$ cat src/rtl/instr_encoder.sv
// Rebuilds 32-bit ARM instruction words from the decode stage's internal opcode
// and operand fields, behind a valid/ready stream with an output register and one skid entry.
module instr_encoder #(
  parameter int CNT_W = 16
) (
  input  logic             clk,
  input  logic             rst,
  input  logic             in_valid,
  output logic             in_ready,
  input  logic [6:0]       opcode,
  input  logic [3:0]       cond,
  input  logic             en_status,
  input  logic [3:0]       rn,
  input  logic [3:0]       rd,
  input  logic [3:0]       rs,
  input  logic [3:0]       rm,
  input  logic [1:0]       shift_op,
  input  logic [4:0]       imm5,
  input  logic [11:0]      imm12,
  input  logic [23:0]      imm24,
  output logic             out_valid,
  input  logic             out_ready,
  output logic [31:0]      out_instr,
  output logic             bad_op,
  output logic [CNT_W-1:0] word_cnt
);

  localparam logic [3:0] ALU_MOV = 4'b1101;

  logic [3:0]       alu4;
  logic             alu_ok;
  logic [31:0]      enc_word;
  logic             enc_bad;
  logic [31:0]      halt_word;
  logic [11:0]      reg_shift_imm;
  logic [11:0]      reg_shift_reg;

  logic [31:0]      out_word_reg;
  logic             out_valid_reg;
  logic [31:0]      skid_word_reg;
  logic             skid_valid_reg;
  logic             bad_reg;
  logic [CNT_W-1:0] cnt_reg;

  logic             accept;
  logic             drain;

  always_comb begin
    alu4   = 4'b0000;
    alu_ok = 1'b1;
    case (opcode[2:0])
      3'b000:  alu4 = 4'b0100;
      3'b001:  alu4 = 4'b0010;
      3'b010:  alu4 = 4'b1010;
      3'b011:  alu4 = 4'b0000;
      3'b100:  alu4 = 4'b1100;
      3'b101:  alu4 = 4'b0001;
      default: alu_ok = 1'b0;
    endcase
  end

  assign halt_word     = {cond, 7'b0001000, 21'b0};
  assign reg_shift_imm = {imm5, shift_op, 1'b0, rm};
  assign reg_shift_reg = {rs, 1'b0, shift_op, 1'b1, rm};

  // Unencodable opcodes fall through to the HALT word and raise enc_bad.
  always_comb begin
    enc_word = halt_word;
    enc_bad  = 1'b0;
    casez (opcode)
      7'b0000000: enc_word = {cond, 3'b001, ALU_MOV, en_status, rn, rd, imm12};
      7'b0000001: enc_word = halt_word;
      7'b0001???: begin
        if (alu_ok) enc_word = {cond, 3'b001, alu4, en_status, rn, rd, imm12};
        else        enc_bad  = 1'b1;
      end
      7'b0010000: enc_word = {cond, 3'b000, ALU_MOV, en_status, rn, rd, reg_shift_imm};
      7'b0011???: begin
        if (alu_ok) enc_word = {cond, 3'b000, alu4, en_status, rn, rd, reg_shift_imm};
        else        enc_bad  = 1'b1;
      end
      7'b0110000: enc_word = {cond, 3'b000, ALU_MOV, en_status, rn, rd, reg_shift_reg};
      7'b0111???: begin
        if (alu_ok) enc_word = {cond, 3'b000, alu4, en_status, rn, rd, reg_shift_reg};
        else        enc_bad  = 1'b1;
      end
      7'b1000???: begin
        // The four branch forms share the LDR-literal opcode space and win over it.
        if (opcode[2:0] == 3'b000)      enc_word = {cond, 4'b1010, imm24};
        else if (opcode[2:0] == 3'b100) enc_word = {cond, 4'b1011, imm24};
        else if (opcode[2:0] == 3'b001) enc_word = {cond, 24'h12FFF1, rm};
        else if (opcode[2:0] == 3'b101) enc_word = {cond, 24'h12FFF3, rm};
        else enc_word = {cond, 3'b010, opcode[2], opcode[1], 1'b0, opcode[0], 1'b1,
                         4'b1111, rd, imm12};
      end
      7'b11?????: begin
        // opcode[3] selects the register-offset form, opcode[4] selects store.
        enc_word = {cond, 2'b01, opcode[3], opcode[2], opcode[1], 1'b0, opcode[0],
                    ~opcode[4], rn, rd, opcode[3] ? reg_shift_imm : imm12};
      end
      default:    enc_bad = 1'b1;
    endcase
  end

  assign in_ready  = ~skid_valid_reg & ~rst;
  assign out_valid = out_valid_reg & ~rst;
  assign out_instr = out_word_reg;
  assign bad_op    = bad_reg;
  assign word_cnt  = cnt_reg;

  assign accept = in_valid & in_ready;
  assign drain  = out_valid & out_ready;

  always_ff @(posedge clk) begin
    if (rst) begin
      out_word_reg   <= 32'd0;
      out_valid_reg  <= 1'b0;
      skid_word_reg  <= 32'd0;
      skid_valid_reg <= 1'b0;
      bad_reg        <= 1'b0;
      cnt_reg        <= '0;
    end else begin
      if (drain || !out_valid_reg) begin
        // A waiting skid word always goes first so ordering is kept.
        if (skid_valid_reg) begin
          out_word_reg   <= skid_word_reg;
          out_valid_reg  <= 1'b1;
          skid_valid_reg <= 1'b0;
        end else if (accept) begin
          out_word_reg  <= enc_word;
          out_valid_reg <= 1'b1;
        end else begin
          out_valid_reg <= 1'b0;
        end
      end else if (accept) begin
        skid_word_reg  <= enc_word;
        skid_valid_reg <= 1'b1;
      end
      if (accept && enc_bad) bad_reg <= 1'b1;
      if (drain) cnt_reg <= cnt_reg + 1'b1;
    end
  end

endmodule

$ cat config.mk
export PLATFORM = ihp-sg13g2
export DESIGN_NAME = instr_encoder
export DESIGN_NICKNAME = d
export VERILOG_FILES = /design/src/rtl/instr_encoder.sv
export SDC_FILE = /design/constraint.sdc
export NUM_CORES = 1
export LEC_CHECK = 0
export ABC_AREA = 1
export BUFFER_PORTS_ARGS = -buffer_cell sg13g2_buf_2
export CORE_MARGIN = 20
export CORE_UTILIZATION = 55
export DETAILED_ROUTE_END_ITERATION = 7
export HOLD_SLACK_MARGIN = 0.08
export PLACE_DENSITY_LB_ADDON = 0.15
export SLEW_MARGIN = 20
export SYNTH_ARGS = -nofsm -noshare
export SYNTH_HDL_FRONTEND = slang
export SYNTH_SLANG_ARGS = --single-unit
$ cat constraint.sdc
create_clock -name clk -period 2.5 [get_ports clk]
set_input_delay 0.5 -clock clk [delete_from_list [all_inputs] [get_ports clk]]
set_output_delay 0.5 -clock clk [all_outputs]
set_load 0.005 [all_outputs]
==> impl_metrics.py, run 1 <==
metrics = {
    "routing": {
        "dr.pass1.iters": 4,
        "drt_iter0_drc": 263,
        "routedWlPerCell_um": 23.0,
        "via_per_inst": 5.56,
        "vias": 4551,
        "drc": 0,
        "detail-route-antenna-nets": 0,
        "wl_mm": 18.9,
    },
    "worst_setup_path": {
        "crit_path_cell_trace": "buf_2 > inv_1 > nor3_1 > nand2_1 > buf_1 > nor2_1 > nor2_1 > inv_1 > a22oi_1 > nand2b_1 > nand2_1 > a21oi_1",
        "end_kind": "register",
        "cp_max_fo": 8,
        "crit_family": "simple AND/OR/NAND/NOR gates",
        "worst_ep_required_time_ps": 2700,
        "worst-endpoint-arrival_ps": 1920,
        "cpPeakStageDelay_ps": 230,
        "startpoint_type": "input port",
        "crit_type": "input port to register",
        "critPathBufInv": 4,
        "cp_slowest_cell": "nor2_1",
    },
    "clock_tree": {
        "clock_latency_ps": 330,
        "cts-buffers-inserted": 17,
        "post_cts.repair.setup_buffers": 0,
        "h-tree-depth": 4,
        "cts.sinks": 83,
        "cts_repair_resize_count": 0,
        "cts-root-buf": "buf_4",
        "tritoncts": "built",
        "clk_pin_slew_ps": 30,
        "clockBufferDepth": 2,
        "ctsHoldBuffers": 0,
    },
    "grt": {
        "grt_first_pass_wirelength_mm": 29.7,
        "antenna_found_initial": 0,
        "grt_overflow": 0,
        "grt_max_degree": 17,
        "groute.usage.overall": 0.0995,
        "grt_pass1_vias": 4593,
    },
    "final_layout": {
        "fin_nets": 883,
        "drive_above_1_share": 0.183,
        "instances_no_fill": 819,
        "fillCellCount": 708,
        "fin_util": 0.732,
        "num_antenna_cells": 0,
        "syn2layout_area_growth_pct": 28.1,
    },
    "floorplan": {
        "row_count": 31,
        "ios": 126,
        "fp.dieH_um": 161,
        "core_region_area_mm2": 0.0142,
        "dieArea_mm2": 0.0260,
        "taps": 0,
        "start_util": 0.572,
        "die_w_um": 161,
    },
    "timing": {
        "rsz0062_at_grt": "no",
        "tightest_slew_ps": 266,
        "fin_setup_tns_ps": 0,
        "drv_slew": 0,
        "max_clock_freq_ghz": 0.582,
        "fin_crit_sh": 0.688,
        "hold_viol_final": 0,
        "fin_crit_ps": 1720,
        "slew_headroom": 0.894,
        "skew_ps": 4.08,
        "setup_viol": 0,
        "drv_fanout": 1,
    },
    "placement": {
        "dp_hpwl_mm": 15.5,
        "port-buffer-count": 125,
        "gp_congestion": 0.591,
        "placedCellCount": 789,
    },
    "synthesis": {
        "yosysWarnings": 1,
        "ys_ff_latch": 83,
        "synth_top_cell_by_area": "dfrbpq_1",
        "syn_area_per_cell_um2": 14.3,
        "yosysTopAreaCellShare": 0.502,
        "seq_area_frac_synth": 0.502,
        "synth_area_leaders": "dfrbpq_1 50%, a21oi_1 11%, o21ai_1 8.1%, nand2_1 5.6%, inv_1 5.0%",
        "yosysUniqueCellTypes": 27,
        "syn-instance-count": 565,
        "synth_area_mm2": 0.00810,
    },
    "pwr": {
        "p_leak_uw": 0.287,
        "ir_drop_v": 0.00496,
        "powerDensity_mw_per_mm2": 290,
    },
    "min_path": {
        "hold_class": "register to register",
    },
    "status": {
        "violations": "max-fanout violations",
        "status": "finished, violations left",
    },
    "job": {
        "cap_violations": 0,
    },
}
==> cells by family after synthesis <==
kind of cell | synth area share
compound gates | 0.230
simple gates | 0.183
buf+inv | 0.0842
flops | 0.502
other cells | 0.000896
==> worst register-to-register path: stages (launching register included) <==
cell and delay (ps):
dfrbpq_1 190, nand3_1 160, nor2_2 120, nand4_1 210
nor3_2 180, nand4_1 250, nor3_2 200, nand2_2 90
nand2b_2 40, nor2b_2 90
==> per-stage QoR <==
stage | power (uW) | hold WS (ps) | instance area, um^2 | setup slack (ps)
2_1_floorplan | 2040 | 267 | 8700 | 749
3_3_place_gp | 2150 | 275 | 9920 | 545
3_5_place_dp | 2160 | 283 | 9920 | 493
4_1_cts | 3020 | 281 | 10400 | 821
5_1_grt | 3100 | 273 | 10400 | 604
6_report | 3010 | 288 | 10400 | 781
==> cell usage in the layout (no fill, tap or decap), types with 2 or more instances in the layout <==
cell type and n:
nor2_1 41, nor2_2 2, buf_2 125, a21oi_1 102, nand3_1 13, inv_1 88
nor2b_1 10, a22oi_1 15, nor3_2 2, and2_1 3, buf_8 16, o21ai_1 72
nand4_1 4, a221oi_1 5, nand2b_1 11, nand2_1 62, tiehi 83, nor3_1 19
nand3b_1 5, a21o_1 4, buf_1 47, dfrbpq_1 83
==> metal layers <==
| metal | global-route usage | wire length [um] | up-vias |
|---|---|---|---|
| Metal5 | 0 | 0 | - |
| Metal4 | 0.000701 | 390 | 0 |
| Metal3 | 0.157 | 8280 | 106 |
| Metal2 | 0.252 | 10200 | 2067 |
| Metal1 | - | - | 2378 |
==> path summary, 6_finish.rpt <==
kind | startpoint | to | slack (ps) | depth (start not counted)
max | opcode[6] | out_instr[6]$_SDFFE_PP0P_ | 780 | 12
min | skid_word_reg[28]$_SDFFE_PP0P_ | skid_word_reg[28]$_SDFFE_PP0P_ | 290 | 2
max reg2reg | out_valid_reg$_SDFFE_PP0P_ | word_cnt[15]$_SDFFE_PP0P_ | 880 | 9
min reg2reg | skid_word_reg[28]$_SDFFE_PP0P_ | skid_word_reg[28]$_SDFFE_PP0P_ | 290 | 2
==> where the power goes <==
| group | switching [uW] | internal (uW) | total (uW) |
|---|---|---|---|
| sequential | 20.4 | 1860 | 1880 |
| clock | 362 | 498 | 860 |
| combinational | 160 | 103 | 263 |
==> cell type report <==
class	count	area, um^2	area share
Multi-Input combinational cell	375	3350	0.322
Clock inverter	13	70.8	0.00682
Sequential cell	83	4070	0.392
Clock buffer	17	392	0.0378
Timing Repair Buffer	172	1480	0.142
Tie cell	83	602	0.0580
Inverter	76	426	0.0411
==> cells in the mapped netlist <==
cell type,instances
nor3_1,19
nand2b_1,11
nor2b_2,1
nor4_1,1
buf_1,29
o21ai_1,72
nor3_2,2
nand3_1,13
nand2_2,1
and2_1,3
tiehi,1
a22oi_1,15
nand4_1,4
nand3b_1,5
inv_1,75
nand2b_2,1
inv_8,1
buf_16,1
or4_1,1
dfrbpq_1,83
a21o_1,4
nand2_1,62
a21oi_1,102
nor2b_1,10
nor2_1,41
nor2_2,2
a221oi_1,5
No activity file was read; power rests on OpenSTA's default activity.
==> run 2: changes to the inputs <==
ABC_AREA = 0   (was 1)
clock period = 1.6 ns   (was 2.5 ns; I/O delays follow)
==> impl_metrics.py, run 2 <==
metrics = {
    "status": {
        "status": "finished, violations left",
        "violations": "max-fanout violations",
    },
    "synthesis": {
        "ys_ff_latch": 83,
        "yosysTopAreaCellShare": 0.446,
        "yosysWarnings": 1,
        "yosysMostFrequentCell": "dfrbpq_1",
        "syn-instance-count": 600,
        "seq_area_frac_synth": 0.446,
        "synthFlopType": "dfrbpq_1",
        "synth_commonest_cells": "83 x dfrbpq_1, 58 x o21ai_1, 43 x a21oi_1",
        "synth_area_leaders": "dfrbpq_1 45%, o21ai_1 5.8%, a221oi_1 5.1%, a21oi_1 4.3%, nor3_1 3.4%",
        "synth_area_mm2": 0.00911,
        "yosysUniqueCellTypes": 31,
        "syn_area_per_cell_um2": 15.2,
        "synth_top_cell_by_area": "dfrbpq_1",
    },
    "floorplan": {
        "taps": 0,
        "core_region_area_mm2": 0.0160,
        "fp.dieH_um": 169,
        "ios": 126,
        "die_w_um": 169,
        "row_count": 33,
        "start_util": 0.570,
        "dieArea_mm2": 0.0285,
    },
    "final_layout": {
        "num_antenna_cells": 0,
        "regArea_mm2": 0.00407,
        "multi_input_area_mm2": 0.00439,
        "syn2layout_area_growth_pct": 25.3,
        "final_common_cell": "buf_2",
        "final_cell_mix": "135 x buf_2, 83 x dfrbpq_1, 83 x tiehi, 73 x buf_1, 58 x o21ai_1",
        "fin_nets": 926,
        "drive_above_1_share": 0.184,
        "instances_no_fill": 862,
        "fillCellCount": 786,
    },
    "routing": {
        "vias": 5091,
        "wl_mm": 20.8,
        "drt_iter0_drc": 277,
        "wl_metal4_mm": 1.11,
        "wl_metal3_mm": 8.57,
        "routedWlPerCell_um": 24.1,
        "metal2_length_mm": 11.1,
        "detail-route-antenna-nets": 0,
        "drc": 0,
        "dr.pass1.iters": 5,
        "via_per_inst": 5.91,
    },
    "pwr": {
        "powerDensity_mw_per_mm2": 415,
        "p_leak_uw": 0.341,
        "ir_drop_v": 0.0123,
    },
    "clock_tree": {
        "cts_repair_resize_count": 0,
        "cts.sinks": 83,
        "clock_latency_ps": 330,
        "cts-buffers-inserted": 17,
        "ctsHoldBuffers": 0,
        "tritoncts": "built",
        "post_cts.repair.setup_buffers": 0,
        "clk_pin_slew_ps": 30,
        "cts-root-buf": "buf_4",
        "clockBufferDepth": 2,
        "h-tree-depth": 4,
    },
    "grt": {
        "grt_pass1_vias": 5056,
        "grt_first_pass_wirelength_mm": 32.1,
        "grt_max_degree": 17,
        "grt_overflow": 0,
        "antenna_found_initial": 0,
        "groute.usage.overall": 0.0972,
    },
    "timing": {
        "rsz0062_at_grt": "no",
        "tightest_slew_ps": 367,
        "slew_headroom": 0.854,
        "fin_crit_sh": 0.877,
        "setup_viol": 0,
        "fin_setup_tns_ps": 0,
        "skew_ps": 4.89,
        "fin_crit_ps": 1400,
        "drv_fanout": 1,
        "max_clock_freq_ghz": 0.713,
        "drv_slew": 0,
        "hold_viol_final": 0,
    },
    "placement": {
        "gp_congestion": 0.561,
        "placedCellCount": 832,
        "dp_hpwl_mm": 16.9,
        "port-buffer-count": 125,
    },
    "worst_setup_path": {
        "cpPeakStageDelay_ps": 240,
        "worst-endpoint-arrival_ps": 1610,
        "crit_type": "register to register",
        "end_kind": "register",
        "cp_max_fo": 8,
        "worst_ep_required_time_ps": 1810,
        "startpoint_type": "register",
        "crit_path_cell_trace": "inv_1 > a22oi_1 > buf_2 > buf_2 > buf_1 > buf_1 > nand2b_1 > a21o_1 > o21ai_1",
        "cp_slowest_cell": "dfrbpq_1",
    },
    "job": {
        "cap_violations": 0,
    },
    "min_path": {
        "hold_class": "input port to register",
    },
}
[run 2: layer usage]
layer / part of all wire / global-route usage
Metal5: 0.00019 / 0
Metal4: 0.053 / 0.00177
Metal3: 0.41 / 0.143
Metal2: 0.53 / 0.259
[run 2: worst paths after layout]
kind / start / end / slack, ps / depth (start not counted)
setup reg to reg: skid_valid_reg$_SDFFE_PP0P_ / out_instr[9]$_SDFFE_PP0P_ / 200 / 9
setup / recovery: skid_valid_reg$_SDFFE_PP0P_ / out_instr[9]$_SDFFE_PP0P_ / 200 / 9
hold reg to reg: skid_word_reg[15]$_SDFFE_PP0P_ / skid_word_reg[15]$_SDFFE_PP0P_ / 290 / 2
hold / removal: rst / word_cnt[1]$_SDFFE_PP0P_ / 160 / 2
[run 2: logic make-up (layout without fill, tap and decap cells)]
group,count (synthesis),count (layout),share of synthesized area
flops,83,83,0.446
simple gates,244,244,0.241
other cells,1,83,0.000796
mux,8,8,0.0159
xor+xnor,16,16,0.0255
compound gates,169,169,0.199
buf+inv,79,259,0.0715
[run 2: cell type report]
| class | count | share of cell area |
|---|---|---|
| Clock buffer | 17 | 0.0343 |
| Clock inverter | 13 | 0.00620 |
| Inverter | 19 | 0.00906 |
| Multi-Input combinational cell | 437 | 0.384 |
| Sequential cell | 83 | 0.356 |
| Tie cell | 83 | 0.0528 |
| Timing Repair Buffer | 210 | 0.157 |
[run 2: where the power goes]
part | total [uW] | internal (uW) | switching [uW]
sequential | 2910 | 2890 | 24.8
combinational | 479 | 204 | 274
clock | 1350 | 778 | 570
[run 2: worst max-delay path: cells and delay by family, from the launching register on]
family | cells | cell delay (ps)
flip-flops | 1 | 240
AO/OA/AOI/OAI | 3 | 280
buffers and inverters | 5 | 680
AND/OR/NAND/NOR | 1 | 70
[run 2: stage by stage]
step | area [um^2] | total power [uW] | setup slack [ps] | hold slack (ps) | utilization
final | 11400 | 4740 | 197 | 158 | 0.714
after global routing | 11400 | 4900 | 70.1 | 129 | 0.714
after CTS | 11400 | 4750 | 199 | 144 | 0.714
after detailed placement | 11000 | 3410 | 81.5 | 281 | 0.685
after global placement | 10900 | 3400 | 129 | 274 | 0.684
after floorplan | 9710 | 3220 | 344 | 265 | -
